--- src/rtl/egress_reader.sv ---
// Read-side consumer for the two destination FIFOs: round-robin pop generation,
// word capture onto one egress port, and tag/sequence checking per destination.
module egress_reader #(
   parameter int DATA_W = 6,
   parameter int CNT_W  = 8
) (
   input  logic              clk,
   input  logic              reset,
   input  logic              enable,
   input  logic              empty_D0,
   input  logic              empty_D1,
   input  logic [DATA_W-1:0] data_out0,
   input  logic [DATA_W-1:0] data_out1,
   output logic              pop_D0,
   output logic              pop_D1,
   output logic [DATA_W-1:0] data_rx,
   output logic              valid_rx,
   output logic              dest_rx,
   output logic [CNT_W-1:0]  rx_count0,
   output logic [CNT_W-1:0]  rx_count1,
   output logic [CNT_W-1:0]  err_count,
   output logic              error_rx,
   output logic              idle_rd
);

   typedef enum logic [1:0] {IDLE, RUN, STOP} state_t;

   state_t            state, state_nx;
   logic              pop0_nx, pop1_nx, idle_nx;
   logic              elig0, elig1, in_flight;
   logic              last_grant;
   logic [3:0]        exp_seq0, exp_seq1;
   logic [DATA_W-1:0] word;
   logic [3:0]        exp_sel;
   logic              sel, word_bad;

   // A FIFO popped last cycle still shows a stale empty flag, so skip it once.
   assign elig0     = !empty_D0 && !pop_D0;
   assign elig1     = !empty_D1 && !pop_D1;
   assign in_flight = pop_D0 || pop_D1;

   assign sel      = pop_D1;
   assign word     = pop_D1 ? data_out1 : data_out0;
   assign exp_sel  = pop_D1 ? exp_seq1 : exp_seq0;
   assign word_bad = (word[4] != sel) || (word[3:0] != exp_sel);

   always_comb begin
      state_nx = state;
      pop0_nx  = 1'b0;
      pop1_nx  = 1'b0;
      case (state)
         IDLE: if (enable) state_nx = RUN;
         RUN: begin
            if (!enable) begin
               state_nx = STOP;
            end else if (elig0 && elig1) begin
               if (last_grant) pop0_nx = 1'b1;
               else            pop1_nx = 1'b1;
            end else if (elig0) begin
               pop0_nx = 1'b1;
            end else if (elig1) begin
               pop1_nx = 1'b1;
            end
         end
         STOP: if (!in_flight) state_nx = IDLE;
         default: state_nx = IDLE;
      endcase
      idle_nx = (state_nx == IDLE) ||
                ((state_nx == RUN) && !pop0_nx && !pop1_nx && !in_flight &&
                 empty_D0 && empty_D1);
   end

   always_ff @(posedge clk or negedge reset) begin
      if (!reset) begin
         state      <= IDLE;
         pop_D0     <= 1'b0;
         pop_D1     <= 1'b0;
         idle_rd    <= 1'b1;
         last_grant <= 1'b1;
         exp_seq0   <= '0;
         exp_seq1   <= '0;
         data_rx    <= '0;
         valid_rx   <= 1'b0;
         dest_rx    <= 1'b0;
         rx_count0  <= '0;
         rx_count1  <= '0;
         err_count  <= '0;
         error_rx   <= 1'b0;
      end else begin
         state    <= state_nx;
         pop_D0   <= pop0_nx;
         pop_D1   <= pop1_nx;
         idle_rd  <= idle_nx;
         valid_rx <= in_flight;
         if (pop0_nx)      last_grant <= 1'b0;
         else if (pop1_nx) last_grant <= 1'b1;
         if (in_flight) begin
            data_rx <= word;
            dest_rx <= sel;
            // Expected sequence follows the received word so one gap costs one error.
            if (sel) begin
               rx_count1 <= rx_count1 + CNT_W'(1);
               exp_seq1  <= word[3:0] + 4'd1;
            end else begin
               rx_count0 <= rx_count0 + CNT_W'(1);
               exp_seq0  <= word[3:0] + 4'd1;
            end
            if (word_bad) begin
               error_rx <= 1'b1;
               if (err_count != '1) err_count <= err_count + CNT_W'(1);
            end
         end
      end
   end

endmodule

--- config.mk ---
export PLATFORM = asap7
export DESIGN_NAME = egress_reader
export DESIGN_NICKNAME = d
export VERILOG_FILES = /design/src/rtl/egress_reader.sv
export SDC_FILE = /design/constraint.sdc
export NUM_CORES = 1
export LEC_CHECK = 0
export ABC_CLOCK_PERIOD_IN_PS = 540
export BUFFER_PORTS_ARGS = -buffer_cell BUFx2_ASAP7_75t_R
export CAP_MARGIN = 5
export CORE_AREA = 3 3 11.9 12.1
export CORNER = WC
export DETAILED_ROUTE_END_ITERATION = 12
export DIE_AREA = 0 0 14.9 15.1
export HOLD_SLACK_MARGIN = 6.0
export PLACE_DENSITY_LB_ADDON = 0.15
export RECOVER_POWER = 50
export SLEW_MARGIN = 20
export SYNTH_ARGS = -nofsm -noshare
export SYNTH_HDL_FRONTEND = slang
export SYNTH_SLANG_ARGS = --single-unit
--- constraint.sdc ---
# times in ps, capacitances in fF
create_clock -name clk -period 540 [get_ports clk]
set_input_delay 81 -clock clk [delete_from_list [all_inputs] [get_ports clk]]
set_output_delay 81 -clock clk [all_outputs]
set_load 2 [all_outputs]
# Word level (Yosys, flattened, before mapping)

Index checks and enable logic that the tools add are counted.
Widths: inputs -> output; s select.

Add/subtract/negate cells: 4
Multipliers: 0
Div/mod/pow operators: 0
Order comparisons: 0
Equality and inequality tests: 6
Shift operators: 0
Muxes and demuxes: 19
Bitwise logic cells: 1
Reductions and logical operators: 25

Operators by type and width:

| kind                | number |
|---|---|
| $add 8x1->8 const B | 3 |
| $mux 1              | 13 |
| $logic_and 1x1->1   | 8 |
| $ne 8x8->1 const B  | 1 |
| $logic_not 1->1     | 7 |
| $mux 2              | 3 |
| $mux 6              | 1 |
| $pmux 2 s3          | 1 |
| $reduce_and 2->1    | 3 |
| $add 4x1->4 const B | 1 |
| $eq 2x1->1 const B  | 2 |
| $logic_not 2->1     | 2 |
| $mux 4              | 1 |
| $ne 4x4->1          | 1 |
| $logic_or 1x1->1    | 3 |
| $reduce_and 3->1    | 1 |
| $eq 2x2->1 const B  | 1 |
| $reduce_bool 2->1   | 1 |
| $ne 1x1->1          | 1 |
| $not 1->1           | 1 |

Register bits: 47
Latch bits: 0
RAM bits: 0
Memory bits (read-only): 0
Input bits: 17
Output and inout port bits: 36
Logic and storage cells: 69
Memories: 0

# Longest topological paths before layout

Gate-level depths: netlist of run 1.

Word-level depth: 13
Mapped depth: 8

# Worst setup path before layout of run 1

OpenSTA, ideal clock, no wires.

Path type: flip-flop to flip-flop
From: reg pop_D1
To: reg err_count[5]
Data arrival time: 425.1 ps
Required time: 502.9 ps
Path slack: 77.8 ps
Stages on the path, launching flop included: 8
Buffers on the path: 1
Period minus slack after synthesis: 462.2 ps
Cell sequence: DFFASRHQNx1 AND2x2 AO21x1 XNOR2x1 OR4x1 BUFx3 OA211x2 AOI21x1

Word-level cells in the longest chain between the ends: 4

RTL lines:

| item                                     | RTL line | RTL |
|---|---|---|
| start, declared                          | 15       | `output logic pop_D1,` |
| start signal, assigned                   | 92       | `pop_D1 <= pop1_nx;` |
| $mux 6 or $mux 4 (tied branches)         | 43, 44   |  |
| $ne 4x4->1 or $ne 1x1->1 (tied branches) | 45       | `assign word_bad = (word[4] != sel) \|\| (word[3:0] != exp_sel);` |
| $logic_or 1x1->1                         | 45       |  |
| $reduce_and 3->1 (no line) (*)           | --       |  |
| end signal, assigned                     | 110      | `if (err_count != '1) err_count <= err_count + CNT_W'(1);` |
| end, declared                            | 21       | `output logic [CNT_W-1:0] err_count,` |

Mark *: on every way between the ends. The rest lies on a longest branch, timed or not.
A chain may end at the register's enable or synchronous reset.

# Worst setup path in the final report of run 1

From: reg pop_D1
To: reg err_count[6]

The elaborated chain is that of the path after synthesis.

==> results of run 1 <==
routing by layer:
| layer | wire, um | part of all wire, % | vias to the layer above | track usage, % |
|---|---|---|---|---|
| M5 | 32 | 4.7 | 0 | 1.21 |
| M7 | 0 | 0 | - | 0 |
| M1 | - | - | 880 | - |
| M3 | 326 | 48 | 96 | 7.31 |
| M4 | 83 | 12 | 33 | 2.51 |
| M2 | 238 | 35 | 1222 | 6.96 |
| M6 | 0 | 0 | 0 | 0 |
timing repair:
action                     4_1_cts  5_1_grt
setup buffers                    0        1
hold buffers                     2        0
hold endpoints to repair         2        0
setup endpoints to repair        0        3
power by group through the flow:
stage	clock, mW	sequential, mW	combinational [mW]
after floorplan	0	0.119	0.0805
after global placement	0	0.121	0.110
after detailed placement	0	0.122	0.110
after CTS	0.0453	0.120	0.111
after global routing	0.0474	0.121	0.116
final	0.0442	0.119	0.108
worst paths after layout:
path	to	depth (start not counted)
worst max register to register	err_count[6]	8
worst min register to register	exp_seq0[0]	1
worst max-delay path	err_count[6]	8
max in group asynchronous	err_count[7]	2
worst min-delay path	rx_count1[4]	1
min in group clk	data_rx[5]	2
layout make-up:
class	instances	share of cell area [%]
Sequential cell	47	41.2
Inverter	47	4.82
Clock buffer	7	1.72
Tap cell	64	4.31
Timing Repair Buffer	59	10.1
Tie cell	47	4.75
Clock inverter	1	0.169
Multi-Input combinational cell	131	32.9
registers in the layout (all words and copies together) (netlist names), 2 cells and up:
name,flops
data_rx,6
err_count,8
exp_seq0,4
exp_seq1,4
rx_count0,8
rx_count1,8
state,2
cells by family after synthesis:
| family | count (synthesis) | share of synthesized area, % |
|---|---|---|
| buffers and inverters | 53 | 7.83 |
| AND/OR/NAND/NOR | 65 | 16.7 |
| flip-flops | 47 | 51.2 |
| XOR/XNOR | 27 | 12.6 |
| AO/OA/AOI/OAI | 39 | 11.6 |
| other | 1 | 0.126 |
cell usage in the layout, fill, tap and decap left out, types with 7 or more instances in the layout:
cell type    synthesis  layout
DFFASRHQNx1         47      47
INVx1               46      46
NOR2x1               9       9
BUFx2                4      63
AOI21x1              7       7
NAND2x1             15      15
OA21x2              12      12
OR3x1               13      13
XNOR2x2             19      19
AO21x1              12      12
TIEHIx1              1      47
AND2x2              12      12
metrics by stage:
| step | cells | cell area (um^2) | hold slack [ps] | power [mW] | util (%) |
|---|---|---|---|---|---|
| floorplan | 278 | 36.8 | 38.2 | 0.199 | - |
| global route | 403 | 43.3 | 11.4 | 0.285 | 56.5 |
| global placement | 392 | 42.2 | 88.6 | 0.231 | 55.1 |
| detailed placement | 392 | 42.2 | 89.3 | 0.232 | 55.1 |
| CTS | 402 | 43.1 | 13.6 | 0.276 | 56.3 |
| finish | 403 | 43.3 | 13.4 | 0.272 | 56.5 |
worst reg2reg max path: stages (launching register included):
cell and delay, ps:
DFFASRHQNx1 104, BUFx6f 40, INVx3 35, AO21x1 51, XNOR2x2 60, OR4x1 84, BUFx2 58, AND4x1 33
NOR2x1 15
==> impl_metrics.json, run 1 <==
{
  "setup_viol": 0,
  "wirelength_um": 680,
  "area_delta_synth_final_pct": 24.2,
  "drc": 0,
  "cp-end-kind": "register",
  "critPathArrivalTime_ps": 562,
  "outcome": "completed",
  "cts_max_path_buffers": 2,
  "switching_power_mw": 0.0935,
  "p_per_area_nw_per_um2": 6280,
  "coreArea_um2": 76.5,
  "cts.sinks": 47,
  "vias": 2231,
  "r2r_setup_slack_ps": 35,
  "clockRootBuffer": "BUFx2",
  "ir_drop_uv": 2040,
  "routabilityCongestion": 0.529,
  "clkLatencyLatePin_ps": 83,
  "async_reset_ff_share_pct": 100,
  "yosysMostFrequentCell": "DFFASRHQNx1",
  "synth-main-ff-cell": "DFFASRHQNx1",
  "comb_power_share_pct": 39.9,
  "wl_per_cell_um": 1.69,
  "synthCells": 232,
  "num_rows": 32,
  "cpLargestDelayFamily": "simple AND/OR/NAND/NOR gates",
  "multi_input_area_um2": 14.2,
  "power_frac_seq_pct": 43.9,
  "cap_violations": 0,
  "synth_area_um2": 34.8,
  "crit_fanout": 16,
  "die_h_um": 15.1,
  "synth_area_leader_cell": "DFFASRHQNx1",
  "die_x_um": 14.9,
  "die_area_um2": 225,
  "path_buf_inv": 3,
  "cts_buffers": 5,
  "post_synth.cell_area_avg_um2": 0.150,
  "drive_above_1_share_pct": 35.7,
  "firstDrtPassIters": 3,
  "crit_slowest_cell": "DFFASRHQNx1",
  "synth_cell_type_count": 24,
  "fin_skew_ps": 8.82,
  "crit_type": "register to register",
  "numPortBuffers": 52,
  "grt_usage_pct": 3.68,
  "ant_nets": 0,
  "cp_slowest_stage_delay_ps": 104,
  "grt_max_degree": 26,
  "p_sw_share_pct": 34.4,
  "fill_cells": 449,
  "cts_resized": 0,
  "ioPinCount": 53,
  "start_util_pct": 45.5,
  "clk_pin_slew_ps": 64,
  "tightest_slew_ps": 175,
  "dp_hpwl_um": 569,
  "synthDominantCellAreaShare_pct": 51.2,
  "vias_per_cell": 5.54,
  "power_frac_clock_pct": 16.3,
  "timing.fmax_mhz": 1980,
  "period_share_pct": 93.5,
  "nets": 355,
  "grt_pass1_wl_um": 1070,
  "layout_setup_ws_ps": 35.1,
  "grt_setup_unrepaired": "no",
  "diodes": 0,
  "p_leak_nw": 404,
  "first_global_vias": 2120,
  "cts_tree": "done",
  "seq_area_frac_synth_pct": 51.2,
  "synthTopCellsByArea": "DFFASRHQNx1 (51%), XNOR2x2 (8.7%), INVx1 (5.8%)",
  "r2r-start": "pop_D1",
  "seq_area_um2": 17.8,
  "startpoint": "pop_D1",
  "hold_class": "input pin to asynchronous set/reset pin",
  "drt-initial-drc-count": 58,
  "synth_common_cells": "DFFASRHQNx1 (47), INVx1 (46), XNOR2x2 (19), NAND2x1 (15), OR3x1 (13)",
  "yosys_warnings": 1,
  "maxSlewViolCount": 0,
  "synth_seq_cells": 47,
  "slew-limit-headroom_pct": 45.2,
  "cts_max_level": 2,
  "p_int_mw": 0.178,
  "grt.overflow.total": 0,
  "tns_ps": 0,
  "min_period_ps": 505,
  "cp-start-kind": "register",
  "finalHoldViolCount": 0,
  "dp_slack_ps": 12.6,
  "path_cells": "BUFx6f, INVx3, AO21x1, XNOR2x2, OR4x1, BUFx2, AND4x1, NOR2x1",
  "required_ps": 597
}
(Power assumes the default switching activity.)
==> run 2: changes to the inputs <==
Settings changed: ABC_AREA set to 1, CORE_AREA 3 3 11.9 12.1 to 3 3 12.3 12.5, DIE_AREA 0 0 14.9 15.1 to 0 0 15.3 15.5.
==> impl_metrics.json, run 2 <==
{
  "slew-limit-headroom_pct": 44.5,
  "p_leak_nw": 429,
  "min_period_ps": 508,
  "seq_area_frac_synth_pct": 47.1,
  "cp_slowest_stage_delay_ps": 99,
  "diodes": 0,
  "clkLatencyLatePin_ps": 83,
  "nets": 382,
  "tns_ps": 0,
  "synth_area_um2": 37.8,
  "wl_per_cell_um": 1.64,
  "tightest_slew_ps": 178,
  "grt_max_degree": 28,
  "hold_class": "input pin to asynchronous set/reset pin",
  "finalHoldViolCount": 0,
  "grt_usage_pct": 3.76,
  "crit_fanout": 27,
  "startpoint": "pop_D1",
  "async_reset_ff_share_pct": 100,
  "cp-end-kind": "register",
  "crit_type": "register to register",
  "top_regs": "err_count: 8 flops, rx_count0: 8 flops, rx_count1: 8 flops",
  "setup_viol": 0,
  "yosysMostFrequentCell": "INVx1",
  "clk_pin_slew_ps": 65,
  "dp_hpwl_um": 585,
  "synthDominantCellAreaShare_pct": 47.1,
  "synthCells": 262,
  "layout_setup_ws_ps": 32.3,
  "die_x_um": 15.3,
  "drive_above_1_share_pct": 29.5,
  "die_h_um": 15.5,
  "synthTopCellsByArea": "DFFASRHQNx1 (47%), XOR2x2 (8.9%), NAND2x1 (6.7%)",
  "dp_slack_ps": 49.7,
  "required_ps": 598,
  "cap_violations": 0,
  "yosys_warnings": 1,
  "coreArea_um2": 84.8,
  "grt.overflow.total": 0,
  "routabilityCongestion": 0.537,
  "synth_area_leader_cell": "DFFASRHQNx1",
  "ir_drop_uv": 1460,
  "cts_max_path_buffers": 2,
  "path_buf_inv": 2,
  "synth_cell_type_count": 27,
  "cts_max_level": 2,
  "hold_buffers": 0,
  "postCtsSetupBuffers": 0,
  "path_cells": "BUFx5, INVx11, NAND2x1, NAND2x2, NAND2x1, NAND2x2, NOR3x1, AOI21x1, AOI21x1, NOR2x2",
  "grt_pass1_wl_um": 1150,
  "die_area_um2": 237,
  "period_share_pct": 94.0,
  "whs_ps": 13.5,
  "timing.fmax_mhz": 1970,
  "critPathArrivalTime_ps": 565,
  "vias": 2323,
  "vias_per_cell": 5.35,
  "clockRootBuffer": "BUFx2",
  "area_delta_synth_final_pct": 21.1,
  "firstDrtPassIters": 3,
  "cts_buffers": 5,
  "mostFrequentLayoutCell": "BUFx2",
  "fin_skew_ps": 8.76,
  "drc": 0,
  "synth_common_cells": "INVx1 (55), DFFASRHQNx1 (47), NAND2x1 (29), NOR2x1 (24), XOR2x2 (21)",
  "cts_resized": 0,
  "grt_setup_unrepaired": "no",
  "outcome": "completed",
  "finalCoreUtilization_pct": 54.0,
  "p_per_area_nw_per_um2": 5620,
  "cpLargestDelayFamily": "simple AND/OR/NAND/NOR gates",
  "ant_nets": 0,
  "num_rows": 34,
  "layout_common_cells": "BUFx2 (60), INVx1 (55), DFFASRHQNx1 (47), TIEHIx1 (47), NAND2x1 (31)",
  "drt-initial-drc-count": 69,
  "cts.sinks": 47,
  "numPortBuffers": 52,
  "cp-start-kind": "register",
  "crit_slowest_cell": "DFFASRHQNx1",
  "synth-main-ff-cell": "DFFASRHQNx1",
  "wirelength_um": 710,
  "cts_tree": "done",
  "post_synth.cell_area_avg_um2": 0.144,
  "first_global_vias": 2246,
  "maxSlewViolCount": 0,
  "r2r-start": "pop_D1",
  "start_util_pct": 44.6,
  "synth_seq_cells": 47,
  "ioPinCount": 53
}
run 2: logic make-up after synthesis:
| logic type | count (synthesis) | share of synthesized area (%) |
|---|---|---|
| other | 1 | 0.116 |
| AO/OA/AOI/OAI | 42 | 12.0 |
| AND/OR/NAND/NOR | 86 | 22.0 |
| buffers and inverters | 64 | 9.34 |
| flip-flops | 47 | 47.1 |
| XOR/XNOR | 22 | 9.34 |
run 2: per-layer routing:
metal  share of wire (%)  GRT usage (%)  wire length, um  vias up
M6                     0              0                0        0
M1                     -              -                -      943
M2                    38           7.78              268     1249
M5                   3.9           1.14               28        0
M7                     0              0                0        -
M3                    45           6.87              318       99
M4                    13           2.73               95       32
run 2: cell type report:
cell class | count | area [um^2]
Inverter | 58 | 2.71
Tap cell | 68 | 1.98
Multi-Input combinational cell | 150 | 16.3
Clock buffer | 7 | 0.714
Timing Repair Buffer | 56 | 4.13
Clock inverter | 1 | 0.0875
Tie cell | 47 | 2.06
Sequential cell | 47 | 17.8
Fill cell | 486 | 39.0
run 2: stage by stage:
step,power (mW),area (um^2),cells
5_1_grt,0.270,45.8,434
4_1_cts,0.262,45.9,434
3_3_place_gp,0.218,45.1,426
3_5_place_dp,0.219,45.1,426
2_1_floorplan,0.191,39.8,308
6_report,0.257,45.8,434
run 2: worst paths after layout:
check	to	slack (ps)	depth (start not counted)
hold reg to reg	error_rx	79	1
setup reg to reg	err_count[2]	32	10
setup / recovery	err_count[2]	32	10
max in group asynchronous	error_rx	358	2
hold / removal	rx_count0[1]	13	1
min in group clk	data_rx[5]	17	2
run 2: worst reg2reg max path, stage delays in order (launching register included):
cell	delay [ps]
DFFASRHQNx1	99
BUFx5	72
INVx11	29
NAND2x1	27
NAND2x2	32
NAND2x1	25
NAND2x2	27
NOR3x1	22
AOI21x1	83
AOI21x1	47
NOR2x2	18
run 2: report_power, final:
part           internal, mW  switching, mW  leakage (nW)
logic                0.0497         0.0577           313
registers            0.0941         0.0122           103
clock network        0.0180         0.0251          12.7
total                 0.162         0.0950           429
==> run 3: changes to the inputs <==
Settings changed: MAX_ROUTING_LAYER set to M5.
==> impl_metrics.json, run 3 (synthesized netlist as in run 2, its figures left out) <==
{
  "slew-limit-headroom_pct": 44.3,
  "grt_max_degree": 28,
  "ioPinCount": 53,
  "numPortBuffers": 52,
  "period_share_pct": 92.5,
  "p_per_area_nw_per_um2": 5570,
  "crit_type": "register to register",
  "layout_common_cells": "BUFx2 (61), INVx1 (55), DFFASRHQNx1 (47), TIEHIx1 (47), NAND2x1 (30)",
  "crit_fanout": 27,
  "routabilityCongestion": 0.569,
  "cts_tree": "done",
  "ant_nets": 0,
  "cp-start-kind": "register",
  "drc": 0,
  "vias_per_cell": 5.41,
  "clkLatencyLatePin_ps": 84,
  "grt_setup_unrepaired": "no",
  "mostFrequentLayoutCell": "BUFx2",
  "top_regs": "err_count: 8 flops, rx_count0: 8 flops, rx_count1: 8 flops",
  "cp-end-kind": "register",
  "tightest_slew_ps": 178,
  "cts_buffers": 5,
  "grt.overflow.total": 0,
  "start_util_pct": 44.6,
  "ff2ff_path_depth": 10,
  "maxSlewViolCount": 0,
  "setup_viol": 0,
  "outcome": "completed",
  "finalCoreUtilization_pct": 54.0,
  "dp_slack_ps": 54.6,
  "coreArea_um2": 84.8,
  "cts_max_path_buffers": 2,
  "nets": 382,
  "whs_ps": 12.6,
  "timing.fmax_mhz": 2000,
  "dp_hpwl_um": 597,
  "num_rows": 34,
  "cts_max_level": 2,
  "die_h_um": 15.5,
  "vias": 2348,
  "cts_resized": 0,
  "critPathArrivalTime_ps": 556,
  "clockRootBuffer": "BUFx2",
  "fin_area_um2": 45.8,
  "p_leak_nw": 429,
  "tns_ps": 0,
  "grt_usage_pct": 4.97,
  "drive_above_1_share_pct": 29.8,
  "grt_pass1_wl_um": 1180,
  "cts.sinks": 47,
  "postCtsSetupBuffers": 0,
  "hold_buffers": 0,
  "firstDrtPassIters": 4,
  "reg2reg_to": "err_count[2]",
  "area_delta_synth_final_pct": 21.1,
  "first_global_vias": 2347,
  "drt-initial-drc-count": 48,
  "die_x_um": 15.3,
  "cap_violations": 0,
  "place_area_um2": 45.1,
  "die_area_um2": 237,
  "wirelength_um": 719,
  "required_ps": 597,
  "clk_pin_slew_ps": 67,
  "layout_setup_ws_ps": 40.3,
  "wl_per_cell_um": 1.66,
  "diodes": 0,
  "r2r-start": "pop_D1",
  "min_period_ps": 500,
  "r2r_setup_slack_ps": 40,
  "finalHoldViolCount": 0,
  "ir_drop_uv": 1650,
  "hold_class": "input pin to asynchronous set/reset pin",
  "fin_skew_ps": 9.91
}
## run 3: cell count changes in the layout (fill, tap and decap cells not counted)
cell / previous run / this run
BUFx8: 2 / 0
BUFx10: 0 / 1
BUFx2: 60 / 61
NAND2x1: 31 / 30
NAND2x2: 3 / 4
## run 3: power by group
| part | switching (mW) | internal (mW) |
|---|---|---|
| clock network | 0.0249 | 0.0157 |
| registers | 0.0124 | 0.0941 |
| logic | 0.0578 | 0.0497 |
| total | 0.0951 | 0.160 |
## run 3: worst max-delay path by stage
stage / startpoint / end / slack [ps] / cells after the start
floorplan: pop_D1 / err_count[2] / 98 / 9
global placement: pop_D1 / err_count[3] / 58 / 8
detailed placement: pop_D1 / err_count[4] / 55 / 10
CTS: pop_D1 / err_count[4] / 46 / 10
global route: pop_D1 / err_count[2] / 10 / 10
finish: pop_D1 / err_count[2] / 40 / 10
## run 3: cell type report
type	instances	area (um^2)
repair buffers	56	4.13
multi-input cells	150	16.3
fillers	470	39.0
flip-flops and latches	47	17.8
clock inverters	1	0.0875
inverters	58	2.71
tie cells	47	2.06
clock buffers	7	0.642
well taps	68	1.98
## run 3: stage by stage
stage / power (mW) / instances
CTS: 0.259 / 434
detailed placement: 0.219 / 426
finish: 0.255 / 434
floorplan: 0.191 / 308
global placement: 0.218 / 426
global route: 0.269 / 434
## run 3: routing by layer
| metal | vias up | GRT usage (%) | wire length [um] |
|---|---|---|---|
| M7 | - | - | 0 |
| M6 | 0 | - | 0 |
| M5 | 0 | 1.01 | 25 |
| M4 | 33 | 2.66 | 90 |
| M3 | 101 | 7.36 | 339 |
| M2 | 1271 | 7.69 | 263 |
| M1 | 943 | - | - |
## run 3: worst max-delay path: stages (launching register included)
cell and delay (ps):
DFFASRHQNx1 98, BUFx5 72, INVx11 27, NAND2x1 27, NAND2x2 32, NAND2x1 25, NAND2x2 27, NOR3x1 22
AOI21x1 81, AOI21x1 43, NOR2x2 18
